File: src/rtl/vga_rx_pkg.sv
// Shared types and helpers for the VGA timing recovery block.
// Build option VGA_RX_SYNC_EN adds input synchronizers in vga_rx_edge.
package vga_rx_pkg;

    localparam int CW_DEF = 12;

    // bit positions of the sync/blank inputs inside the edge bundle
    localparam int IX_HS = 0;
    localparam int IX_VS = 1;
    localparam int IX_HB = 2;
    localparam int IX_VB = 3;

    typedef enum logic [1:0] {
        SEARCH,
        MEASURE,
        VERIFY,
        LOCKED
    } state_t;

    typedef struct packed {
        logic [CW_DEF-1:0] line_len;
        logic [CW_DEF-1:0] frame_lines;
        logic [CW_DEF-1:0] act_w;
        logic [CW_DEF-1:0] act_h;
    } geo_t;

    function automatic logic [CW_DEF-1:0] sat_inc(
        input logic [CW_DEF-1:0] v
    );
        return (&v) ? v : v + CW_DEF'(1);
    endfunction

    // a saturated field never counts as a match
    function automatic logic geo_same(
        input geo_t a,
        input geo_t b
    );
        logic sat;
        sat = (&a.line_len) | (&a.frame_lines)
            | (&a.act_w) | (&a.act_h);
        return (a == b) && !sat;
    endfunction

endpackage

File: src/rtl/vga_rx_edge.sv
// Optional 2-flop synchronizer plus previous-sample edge detection.
// VGA_RX_SYNC_EN inserts the synchronizer; otherwise inputs are used directly.
module vga_rx_edge #(
    parameter int           N    = 4,
    parameter logic [N-1:0] IDLE = '1
) (
    input  logic         aclk,
    input  logic         aresetn,
    input  logic [N-1:0] din,
    output logic [N-1:0] level,
    output logic [N-1:0] rise,
    output logic [N-1:0] fall
);

    logic [N-1:0] smp;
    logic [N-1:0] prev;

`ifdef VGA_RX_SYNC_EN
    logic [N-1:0] meta;

    always_ff @(posedge aclk or negedge aresetn) begin
        if (!aresetn) begin
            meta <= IDLE;
            smp  <= IDLE;
        end else begin
            meta <= din;
            smp  <= meta;
        end
    end
`else
    assign smp = din;
`endif

    always_ff @(posedge aclk or negedge aresetn) begin
        if (!aresetn) prev <= IDLE;
        else          prev <= smp;
    end

    assign level = smp;
    assign rise  = smp & ~prev;
    assign fall  = ~smp & prev;

endmodule

File: src/rtl/vga_timing_recover.sv
// Recovers x/y/de and raster geometry from hsync/vsync/hblank/vblank.
// Define VGA_RX_SYNC_EN to synchronize asynchronous inputs (3-cycle latency).
module vga_timing_recover
    import vga_rx_pkg::*;
#(
    parameter int CW      = CW_DEF,
    parameter int TIMEOUT = 4095
) (
    input  logic          aclk,
    input  logic          aresetn,
    input  logic          hsync,
    input  logic          vsync,
    input  logic          hblank,
    input  logic          vblank,
    output logic [CW-1:0] x,
    output logic [CW-1:0] y,
    output logic          de,
    output logic          frame_start,
    output logic [CW-1:0] line_len,
    output logic [CW-1:0] frame_lines,
    output logic [CW-1:0] act_w,
    output logic [CW-1:0] act_h,
    output logic          locked,
    output logic          lock_lost
);

    localparam logic [CW-1:0] TMO = CW'(TIMEOUT);

    logic [3:0] lvl;
    logic [3:0] rise;
    logic [3:0] fall;

    vga_rx_edge #(
        .N    (4),
        .IDLE (4'b1111)
    ) u_edge (
        .aclk    (aclk),
        .aresetn (aresetn),
        .din     ({vblank, hblank, vsync, hsync}),
        .level   (lvl),
        .rise    (rise),
        .fall    (fall)
    );

    logic hs_f, vs_f, hb_f, hb_r, vb_f;
    logic hb_lo, vb_lo;

    assign hs_f  = fall[IX_HS];
    assign vs_f  = fall[IX_VS];
    assign hb_f  = fall[IX_HB];
    assign hb_r  = rise[IX_HB];
    assign vb_f  = fall[IX_VB];
    assign hb_lo = ~lvl[IX_HB];
    assign vb_lo = ~lvl[IX_VB];

    logic unused_edges;
    assign unused_edges = ^{lvl[IX_HS], lvl[IX_VS],
                            rise[IX_HS], rise[IX_VS],
                            rise[IX_VB]};

    state_t        state, state_n;
    geo_t          golden, gold_n, g_new;
    logic [CW-1:0] lc, ac, fl, ah, tmo;
    logic [CW-1:0] fl_now, ah_now;
    logic          ln_ok, fr_ok;
    logic          line_bad, ac_nz, tmo_hit;

    always_comb begin
        ac_nz  = (ac != '0);
        fl_now = hs_f ? sat_inc(fl) : fl;
        ah_now = (hb_r && vb_lo) ? sat_inc(ah) : ah;

        // a coincident hsync edge closes this frame's last line first
        g_new.line_len    = (hs_f && ln_ok) ? lc : line_len;
        g_new.frame_lines = fl_now;
        g_new.act_w       = (hs_f && ln_ok && ac_nz) ? ac : act_w;
        g_new.act_h       = ah_now;

        line_bad = 1'b0;
        if (hs_f && ln_ok) begin
            line_bad = (lc != golden.line_len) || (&lc);
            if (ac_nz)
                line_bad = line_bad
                         || (ac != golden.act_w) || (&ac);
        end

        tmo_hit = !hs_f && (sat_inc(tmo) >= TMO);
    end

    always_comb begin
        state_n = state;
        gold_n  = golden;
        unique case (state)
            SEARCH: begin
                if (vs_f) state_n = MEASURE;
            end
            MEASURE: begin
                if (vs_f) begin
                    state_n = VERIFY;
                    gold_n  = g_new;
                end
            end
            VERIFY: begin
                if (vs_f) begin
                    state_n = geo_same(g_new, golden)
                            ? LOCKED : MEASURE;
                    gold_n  = g_new;
                end
            end
            LOCKED: begin
                if (line_bad) state_n = SEARCH;
                if (vs_f && !geo_same(g_new, golden))
                    state_n = SEARCH;
            end
            default: state_n = SEARCH;
        endcase
        if (tmo_hit) state_n = SEARCH;
    end

    always_ff @(posedge aclk or negedge aresetn) begin
        if (!aresetn) begin
            state       <= SEARCH;
            golden      <= '0;
            locked      <= 1'b0;
            lock_lost   <= 1'b0;
            x           <= '0;
            y           <= '0;
            de          <= 1'b0;
            frame_start <= 1'b0;
            line_len    <= '0;
            frame_lines <= '0;
            act_w       <= '0;
            act_h       <= '0;
            lc          <= '0;
            ac          <= '0;
            fl          <= '0;
            ah          <= '0;
            tmo         <= '0;
            ln_ok       <= 1'b0;
            fr_ok       <= 1'b0;
        end else begin
            state     <= state_n;
            golden    <= gold_n;
            locked    <= (state_n == LOCKED);
            lock_lost <= (state == LOCKED) && (state_n != LOCKED);

            if (hb_f)       x <= '0;
            else if (hb_lo) x <= sat_inc(x);

            if (vb_f)                y <= '0;
            else if (hb_r && vb_lo)  y <= sat_inc(y);

            de          <= hb_lo & vb_lo;
            frame_start <= vs_f;

            tmo <= hs_f ? '0 : sat_inc(tmo);

            if (hs_f) begin
                lc    <= CW'(1);
                ac    <= hb_lo ? CW'(1) : '0;
                ln_ok <= 1'b1;
                if (ln_ok) begin
                    line_len <= lc;
                    if (ac_nz) act_w <= ac;
                end
            end else begin
                lc <= sat_inc(lc);
                if (hb_lo) ac <= sat_inc(ac);
            end

            if (vs_f) begin
                fl    <= '0;
                ah    <= '0;
                fr_ok <= 1'b1;
                if (fr_ok) begin
                    frame_lines <= fl_now;
                    act_h       <= ah_now;
                end
            end else begin
                fl <= fl_now;
                ah <= ah_now;
            end
        end
    end

endmodule
File: config.mk
export PLATFORM = ihp-sg13g2
export DESIGN_NAME = vga_timing_recover
export DESIGN_NICKNAME = d
export VERILOG_FILES = /design/src/rtl/vga_rx_pkg.sv /design/src/rtl/vga_rx_edge.sv /design/src/rtl/vga_timing_recover.sv
export SDC_FILE = /design/constraint.sdc
export NUM_CORES = 1
export LEC_CHECK = 0
export BUFFER_PORTS_ARGS = -buffer_cell sg13g2_buf_2
export CORE_UTILIZATION = 55
export CTS_CLUSTER_DIAMETER = 200
export DETAILED_ROUTE_END_ITERATION = 10
export GPL_ROUTABILITY_DRIVEN = 1
export PLACE_DENSITY = 0.8
export SETUP_SLACK_MARGIN = 0.02
export SLEW_MARGIN = 10
export SYNTH_ARGS = -nofsm -noshare
export SYNTH_HDL_FRONTEND = slang
export SYNTH_HIERARCHICAL = 1
export SYNTH_SLANG_ARGS = --single-unit
export TNS_END_PERCENT = 100
File: constraint.sdc
create_clock -name aclk -period 5.88 [get_ports aclk]
set_clock_uncertainty 0.15 [all_clocks]
set_input_delay 0.882 -clock aclk [delete_from_list [all_inputs] [get_ports aclk]]
set_output_delay 0.882 -clock aclk [all_outputs]
set_load 0.05 [all_outputs]
==> key figures, run 1 <==
Clock tree
  • Clock Tree Root: buf_8
  • Post-CTS Hold Buffers: 0
  • Post-CTS Setup Bufs: 0
  • CTS H-tree depth: 5
  • CTS Sinks: 192
  • CTS tree: done
  • Clock insertion delay at the later pin of the skew report: 370 ps
  • Post_cts resized: 0
  • CTS Buffer Depth: 3
  • Total CTS buffers: 49
  • Clock Pin Slew Worst Setup and Hold Paths: approximately 30 ps

Critical path
  • Worst setup path class: in2reg
  • Critical Path Fanout Max: 8
  • Top delay family on crit path: simple AND/OR/NAND/NOR gates
  • FF-to-FF path depth: 13
  • Slowest CP cell: nor2_1
  • Levels on crit path: 14
  • CP max stage delay: 260 ps
  • Crit-path cells: buf_2, nor2_1, buf_1, buf_1, nand2_1, buf_1, mux2_1, xor2_1, nor4_1, nand4_1, nor4_1, and3_1, a21o_2, nor2b_2
  • CP startpoint kind: primary input
  • Worst Path Buf+Inv: 4
  • Critical Path RT: 5980 ps
  • Crit end category: register
  • Reg2reg setup slack: about 3100 ps
  • Arr. time, crit path: 3310 ps
  • Startpoint of the worst register-to-register path: u_edge/prev[0]
  • Critical Path Most Common Cell: buf_1
  • Reg-to-Reg End: locked

Timing
  • Max Freq: 311 MHz
  • Fin. Hold Viols: 0
  • Measured slew at the worst slew-check pin: approximately 530 ps
  • Final setup viols: 0
  • Worst setup slack after layout: 2670 ps
  • Final worst-path cycle share: 0.546
  • Headroom to the max-slew limit: 0.789
  • Max-fanout violation count: 1
  • Setup total negative slack: 0 ps
  • RSZ-0062 raised after global routing: no
  • Slew Limit Fails: 0
  • Fin crit period: 3210 ps

Synth
  • Mapped Avg Cell Area: 16.8 um2
  • Post-Syn Nets: between 1000 and 1500
  • Synth warnings: 4
  • Mapped cell area: 18700 um2
  • Post-Syn Instances: ~1100

Routing
  • Total number of vias: 8186
  • Antenna viol nets, final: 0
  • DRT Pass-1 Iters: 4
  • Routed length per placed instance: 28.5 um
  • WL final: approximately 35 mm
  • Routed vias/inst: around 6.7
  • Residual DRC: 0
  • Initial DRC count: 466

Worst hold path
  • Endpoint, Worst Hold: act_h[11]
  • Min-Delay Path Class: reg2reg
  • Hold path cells: 2
  • Worst hold start: act_h[11]

GRT
  • Total GRT Usage: 0.0969
  • Initial antenna violation count: 0
  • Global-route wire length before repair: 55.2 mm
  • Vias in the first global route: between 8000 and 9000
  • Largest net degree at the start of global routing: 17
  • Global route overflow: 0

Placed design
  • PortBufs: 81
  • Post-detail-place hpwl: roughly 27 mm
  • GP Congestion: 0.512
  • Place WS: between 2000 and 2500 ps

Die
  • Std-Cell Rows: between 40 and 50
  • Starting Density: 0.561
  • I/O pins: 82
  • Well Taps: 0
  • Die area: 48100 um2
  • Die width: 219 um
  • Die H: approximately 220 um
  • CORE AREA: 33400 um2

Run status
  • Failing checks: max-fanout violations
  • Status: finished with violations

Cells and area
  • Layout cell share with drive strength beyond 1: 0.119
  • Area grow syn2layout: 10.1%
  • Fin nets: 1234
  • ANT cells: 0

Pwr
  • Power Density: around 190 nW/um2
  • Leakage power: 0.919 uW
  • Maximum VDD drop: 3860 uV

Flow run
  • MaxCap Viol Count: 0
==> power breakdown <==
| part | switching, uW | internal [uW] |
|---|---|---|
| Combinational | 341 | 220 |
| Sequential | 104 | 1960 |
| Clock | 391 | 807 |
==> placed cells by master, fill, tap and decap left out, types with 11 or more instances in the layout <==
master and count:
xnor2_1 32, buf_1 75, nor2b_1 26, and3_1 11
o21ai_1 86, buf_2 81, buf_8 33, buf_16 16
mux2_1 54, nand2b_1 17, a21oi_1 49, a221oi_1 14
nand2_1 97, nand3_1 37, and2_1 25, nor2_1 114
dfrbpq_1 192, nor4_1 14, nor3_1 26, inv_1 56
xor2_1 58, nand4_1 48
==> how the worst max path moves through the flow <==
stage / from / endpoint / slack, ps
final: hsync / locked / 2670
after global routing: hsync / locked / 2460
after CTS: hsync / locked / 2680
after detailed placement: hsync / locked / 2280
after global placement: hsync / locked / 2400
after floorplan: hsync / locked / 3240
==> metal layers <==
layer | up-vias | global-route usage | wire (um)
Metal4 | 2 | 0.000732 | 1240
Metal3 | 247 | 0.154 | 15600
Metal2 | 3776 | 0.242 | 18100
Metal5 | - | 0 | 16
Metal1 | 4161 | - | -
==> area by class of cell <==
| type | instances | area (um2) |
|---|---|---|
| clock buffer | 49 | 1500 |
| multi-input combinational | 773 | 8100 |
| sequential | 192 | 9410 |
| timing repair buffer | 156 | 1280 |
| inverter | 56 | 305 |
| fill | 1682 | 12800 |
==> flip-flops by register name, summed over array words and instances, names as in the netlist <==
signal / flops
ln_ok: 1
de: 1
locked: 1
tmo: 12
y: 12
fr_ok: 1
u_edge/prev: 4
golden: 48
act_w: 12
frame_lines: 12
lc: 12
ac: 12
frame_start: 1
x: 12
state: 2
fl: 12
lock_lost: 1
ah: 12
act_h: 12
line_len: 12
==> worst reg2reg max path: cells and delay by family (launching register included) <==
kind | cells | stage delay (ps)
flip-flops | 1 | 160
multiplexers | 1 | 200
AND/OR/NAND/NOR | 7 | 1320
buffers and inverters | 3 | 590
XOR/XNOR | 1 | 120
AO/OA/AOI/OAI | 1 | 130
==> through the flow <==
stage	area [um2]	std cells	hold WS, ps	util	total power [uW]
2_1_floorplan	18700	1111	71.3	-	2460
3_3_place_gp	19100	1177	123	0.572	2620
3_5_place_dp	19100	1177	125	0.572	2640
4_1_cts	20600	1226	134	0.617	3840
5_1_grt	20600	1226	143	0.617	3960
6_report	20600	1226	130	0.617	3830
No activity file was read; power rests on OpenSTA's default activity.
==> run 2: changes to the inputs <==
--- a/config.mk
+++ b/config.mk
@@ -6,11 +6,11 @@
 export NUM_CORES = 1
 export LEC_CHECK = 0
 export BUFFER_PORTS_ARGS = -buffer_cell sg13g2_buf_2
-export CORE_UTILIZATION = 55
+export CORE_UTILIZATION = 54
 export CTS_CLUSTER_DIAMETER = 200
 export DETAILED_ROUTE_END_ITERATION = 10
 export GPL_ROUTABILITY_DRIVEN = 1
-export PLACE_DENSITY = 0.8
+export PLACE_DENSITY = 0.82
 export SETUP_SLACK_MARGIN = 0.02
 export SLEW_MARGIN = 10
 export SYNTH_ARGS = -nofsm -noshare
==> constraint.sdc (replaced) <==
create_clock -name aclk -period 2.8 [get_ports aclk]
set_clock_uncertainty 0.15 [all_clocks]
set_input_delay 0.42 -clock aclk [delete_from_list [all_inputs] [get_ports aclk]]
set_output_delay 0.42 -clock aclk [all_outputs]
set_load 0.05 [all_outputs]
==> key figures, run 2 (synthesized netlist as in run 1, its figures left out) <==
Run status
  • Status: finished with violations
  • Failing checks: max-fanout violations

Clock tree
  • Clock insertion delay at the later pin of the skew report: 380 ps
  • Clock Tree Root: buf_8
  • Post-CTS Setup Bufs: 0
  • CTS Buffer Depth: 3
  • CTS tree: done
  • CTS H-tree depth: 5
  • Total CTS buffers: 49
  • Clock Pin Slew Worst Setup and Hold Paths: 30 ps
  • CTS Sinks: 192

Cells and area
  • Commonest non-fill, non-tap cells in the layout: dfrbpq_1, nor2_1, nand2_1
  • Commonest non-fill, non-tap cell in the layout: dfrbpq_1
  • Layout cell share with drive strength beyond 1: 0.123
  • Post-route insts no fill: ~1200
  • Area grow syn2layout: 11.1%
  • Fillers: between 1500 and 2000
  • Fin nets: around 1300
  • ANT cells: 0
  • Reg with most FFs: golden
  • Finished Cell Area: 20800 um2
  • Max reg flops: 48
  • Fin util: 0.616

Routing
  • WL final: 36.9 mm
  • Initial DRC count: 551
  • Routed vias/inst: 6.69
  • Total number of vias: ~8300
  • Residual DRC: 0
  • DRT Pass-1 Iters: 5
  • Antenna viol nets, final: 0
  • Routed length per placed instance: around 30 um

Placed design
  • Placed Cells: around 1200
  • PortBufs: 81
  • Placed inst area: 19200 um2
  • Post-detail-place hpwl: 28.3 mm
  • Place WS: 80.5 ps
  • GP Congestion: 0.539

Pwr
  • Leakage power: 0.931 uW
  • Power Density: just under 400 nW/um2
  • Maximum VDD drop: 13800 uV

Flow run
  • MaxCap Viol Count: 0

Worst hold path
  • Hold path cells: 2
  • Min-Delay Path Class: in2reg
  • Endpoint, Worst Hold: u_edge/prev[3]
  • Worst hold start: vblank

Die
  • CORE AREA: 33700 um2
  • Die width: roughly 220 um
  • Starting Density: 0.555
  • Die area: 48900 um2
  • I/O pins: 82
  • Std-Cell Rows: 48
  • Die H: 221 um
  • Well Taps: 0

Timing
  • RSZ-0062 raised after global routing: no
  • Final worst-path cycle share: 0.911
  • Headroom to the max-slew limit: 0.765
  • Worst setup slack after layout: 249 ps
  • Final setup viols: 0
  • Measured slew at the worst slew-check pin: ~600 ps
  • Slew Limit Fails: 0
  • Max-fanout violation count: 1
  • Fin crit period: 2550 ps
  • Fin. Hold Viols: 0
  • Setup total negative slack: 0 ps
  • Max Freq: 392 MHz

Critical path
  • FF-to-FF path depth: 10
  • CP startpoint kind: primary input
  • Crit end category: register
  • Critical Path RT: 2890 ps
  • Worst Path Buf+Inv: 3
  • Worst setup path class: in2reg
  • Slowest CP cell: dlygate4sd3_1
  • Reg-to-Reg End: locked
  • Startpoint of the worst register-to-register path: ac[5]
  • Critical Path Fanout Max: 6
  • Reg2reg setup slack: 320 ps
  • Crit-path cells: dlygate4sd3_1, buf_2, nor2_2, and4_1, buf_1, nand2_2, o21ai_1, xor2_1, nand3_1, or4_1, nor4_2, a21o_2, nor2b_2
  • Arr. time, crit path: 2650 ps
  • Top delay family on crit path: simple AND/OR/NAND/NOR gates
  • CP max stage delay: 370 ps

GRT
  • Global-route wire length before repair: 57.0 mm
  • Initial antenna violation count: 0
  • Total GRT Usage: 0.0992
  • Global route overflow: 0
  • Largest net degree at the start of global routing: 17
  • Vias in the first global route: just over 8000
run 2: how the worst max path moves through the flow:
stage | start | endpoint | slack (ps) | cells past startpoint
floorplan | hsync | locked | 620 | 12
global placement | hsync | locked | 180 | 11
detailed placement | hsync | locked | 80 | 11
CTS | hsync | locked | 50 | 12
global route | hsync | locked | 70 | 13
finish | hsync | locked | 250 | 13
run 2: cell type report:
| class | count | area (um2) | area share |
|---|---|---|---|
| clock buffers | 49 | 1500 | 0.0724 |
| inverters | 56 | 305 | 0.0147 |
| repair buffers | 175 | 1450 | 0.0697 |
| flip-flops and latches | 192 | 9410 | 0.453 |
| multi-input cells | 773 | 8110 | 0.390 |
run 2: repair_timing:
action,CTS,global route
resized for setup,0,4
setup endpoints to repair,0,4
hold buffers,1,1
endpoints found under the hold margin,1,1
run 2: metal layers:
metal	GRT usage	vias to the layer above	wire length (um)
Metal5	0	-	18
Metal4	0.00350	2	1930
Metal3	0.152	306	15900
Metal2	0.251	3824	19000
Metal1	-	4197	-
run 2: power by group:
part / internal (uW) / switching (uW)
Clock: 1700 / 823
Combinational: 470 / 726
Sequential: 4120 / 223
run 2: stage by stage:
| step | power (uW) | hold WS, ps |
|---|---|---|
| global route | 8320 | 21.5 |
| global placement | 5510 | 123 |
| floorplan | 5170 | 71.3 |
| CTS | 8060 | 3.48 |
| finish | 8060 | 53.7 |
| detailed placement | 5550 | 127 |
==> run 3: changes to the inputs <==
==> constraint.sdc (replaced) <==
create_clock -name aclk -period 2.8 [get_ports aclk]
set_clock_uncertainty 0.15 [all_clocks]
set_input_delay 0.28 -clock aclk [delete_from_list [all_inputs] [get_ports aclk]]
set_output_delay 0.28 -clock aclk [all_outputs]
set_load 0.05 [all_outputs]
==> key figures, run 3 (synthesized netlist as in run 1, its figures left out) <==
Critical path
  • Critical Path RT: 2900 ps
  • CP startpoint kind: primary input
  • Slowest CP cell: dlygate4sd3_1
  • Reg2reg setup slack: 360 ps
  • Reg-to-Reg End: locked
  • Crit end category: register
  • Startpoint of the worst register-to-register path: ac[6]
  • Critical Path Fanout Max: 8
  • Arr. time, crit path: 2630 ps
  • FF-to-FF path depth: 10
  • CP max stage delay: 370 ps
  • Crit-path cells: dlygate4sd3_1, buf_2, nor2_2, buf_1, and2_1, buf_2, nand2_1, a221oi_1, nand3_1, a221oi_1, nand4_1, nor4_2, a21o_2, nor2b_2
  • Worst setup path class: in2reg

Timing
  • Headroom to the max-slew limit: 0.819
  • Max Freq: 394 MHz
  • Max-fanout violation count: 1
  • Final setup viols: 0
  • Measured slew at the worst slew-check pin: about 450 ps
  • Fin. Hold Viols: 0
  • Fin crit period: 2540 ps
  • Setup total negative slack: 0 ps
  • Worst setup slack after layout: about 260 ps
  • RSZ-0062 raised after global routing: no
  • Final worst-path cycle share: 0.906
  • Slew Limit Fails: 0

Cells and area
  • Register area: 9410 um2
  • Commonest non-fill, non-tap cells in the layout: dfrbpq_1, nor2_1, nand2_1
  • Layout cell share with drive strength beyond 1: 0.124
  • Area grow syn2layout: 11.0%
  • Finished Cell Area: 20800 um2
  • Max reg flops: 48
  • Fillers: 1680
  • ANT cells: 0
  • Area taken by multi-input logic gates: 8100 um2
  • Fin nets: 1249
  • Commonest non-fill, non-tap cell in the layout: dfrbpq_1
  • Reg with most FFs: golden

GRT
  • Global-route wire length before repair: 56.7 mm
  • Initial antenna violation count: 0
  • Vias in the first global route: 8359
  • Total GRT Usage: 0.0987
  • Largest net degree at the start of global routing: 17
  • Global route overflow: 0

Routing
  • Routed vias/inst: 6.70
  • DRT Pass-1 Iters: 5
  • Routed length per placed instance: roughly 29 um
  • Total number of vias: 8317
  • Residual DRC: 0
  • Antenna viol nets, final: 0
  • Initial DRC count: between 400 and 500
  • WL final: about 36 mm

Pwr
  • Power Density: 388 nW/um2
  • Leakage power: between 0.9 and 1 uW
  • Maximum VDD drop: approximately 6700 uV
  • Overall power: approximately 8100 uW

Placed design
  • Place WS: between 100 and 150 ps
  • Post-detail-place hpwl: 27.7 mm
  • Placed inst area: around 19000 um2
  • PortBufs: 81
  • GP Congestion: 0.522

Die
  • Die area: 48900 um2
  • I/O pins: 82
  • Die width: 221 um
  • Die H: 221 um
  • Well Taps: 0
  • CORE AREA: approximately 34000 um2
  • Std-Cell Rows: 48
  • Starting Density: 0.555

Worst hold path
  • Min-Delay Path Class: in2async

Clock tree
  • Clock insertion delay at the later pin of the skew report: around 370 ps
  • CTS tree: done
  • Clock Tree Root: buf_8
  • CTS H-tree depth: 5
  • CTS Buffer Depth: 3
  • Clock Pin Slew Worst Setup and Hold Paths: 30 ps
  • Total CTS buffers: 49
  • CTS Sinks: 192

Run status
  • Failing checks: max-fanout violations
  • Status: finished with violations

Flow run
  • MaxCap Viol Count: 0
-- run 3: changes by cell type in the layout (fill, tap and decap cells not counted) --
| cell | delta |
|---|---|
| and2_2 | -1 |
| buf_2 | +3 |
| dlygate4sd3_1 | +3 |
| buf_1 | -9 |
| and2_1 | +1 |
| buf_4 | -1 |
-- run 3: cell type report --
cell class,instances,share of cell area
inverters,56,0.0147
repair buffers,171,0.0696
multi-input cells,773,0.390
flip-flops and latches,192,0.453
clock buffers,49,0.0724
-- run 3: worst max-delay path by stage --
stage / startpoint / endpoint / cells past startpoint
detailed placement: hsync / locked / 12
CTS: hsync / locked / 12
finish: hsync / locked / 14
global route: hsync / locked / 14
global placement: hsync / locked / 11
floorplan: hsync / locked / 12
-- run 3: what timing repair did --
action                                  in CTS  in global routing
setup buffers                                0                  0
gates resized for setup                      0                  2
endpoints found under the setup margin       0                  2
endpoints found under the hold margin        7                  0
hold buffers                                 5                  0
-- run 3: report_power, final --
group          total (uW)  internal [uW]  switching (uW)
sequential           4350           4120             226
combinational        1190            468             721
clock                2520           1690             827
-- run 3: routing by layer --
layer   wire [um]  track usage
Metal2      18700        0.250
Metal4       1540      0.00126
Metal5         24            0
Metal3      15700        0.153
-- run 3: critical path: cells and delay by family --
family                 cells  cell delay [ps]
and+or+nand+nor            7             1030
buffers and inverters      4              830
AOI/OAI and AO/OA          3              500
-- run 3: per-stage QoR --
step                       util  hold slack [ps]  instances
after floorplan               -             71.3       1111
after global placement    0.569              123       1187
after detailed placement  0.569              129       1187
after CTS                 0.616             14.5       1241
after global routing      0.616             7.15       1241
final                     0.616             17.9       1241
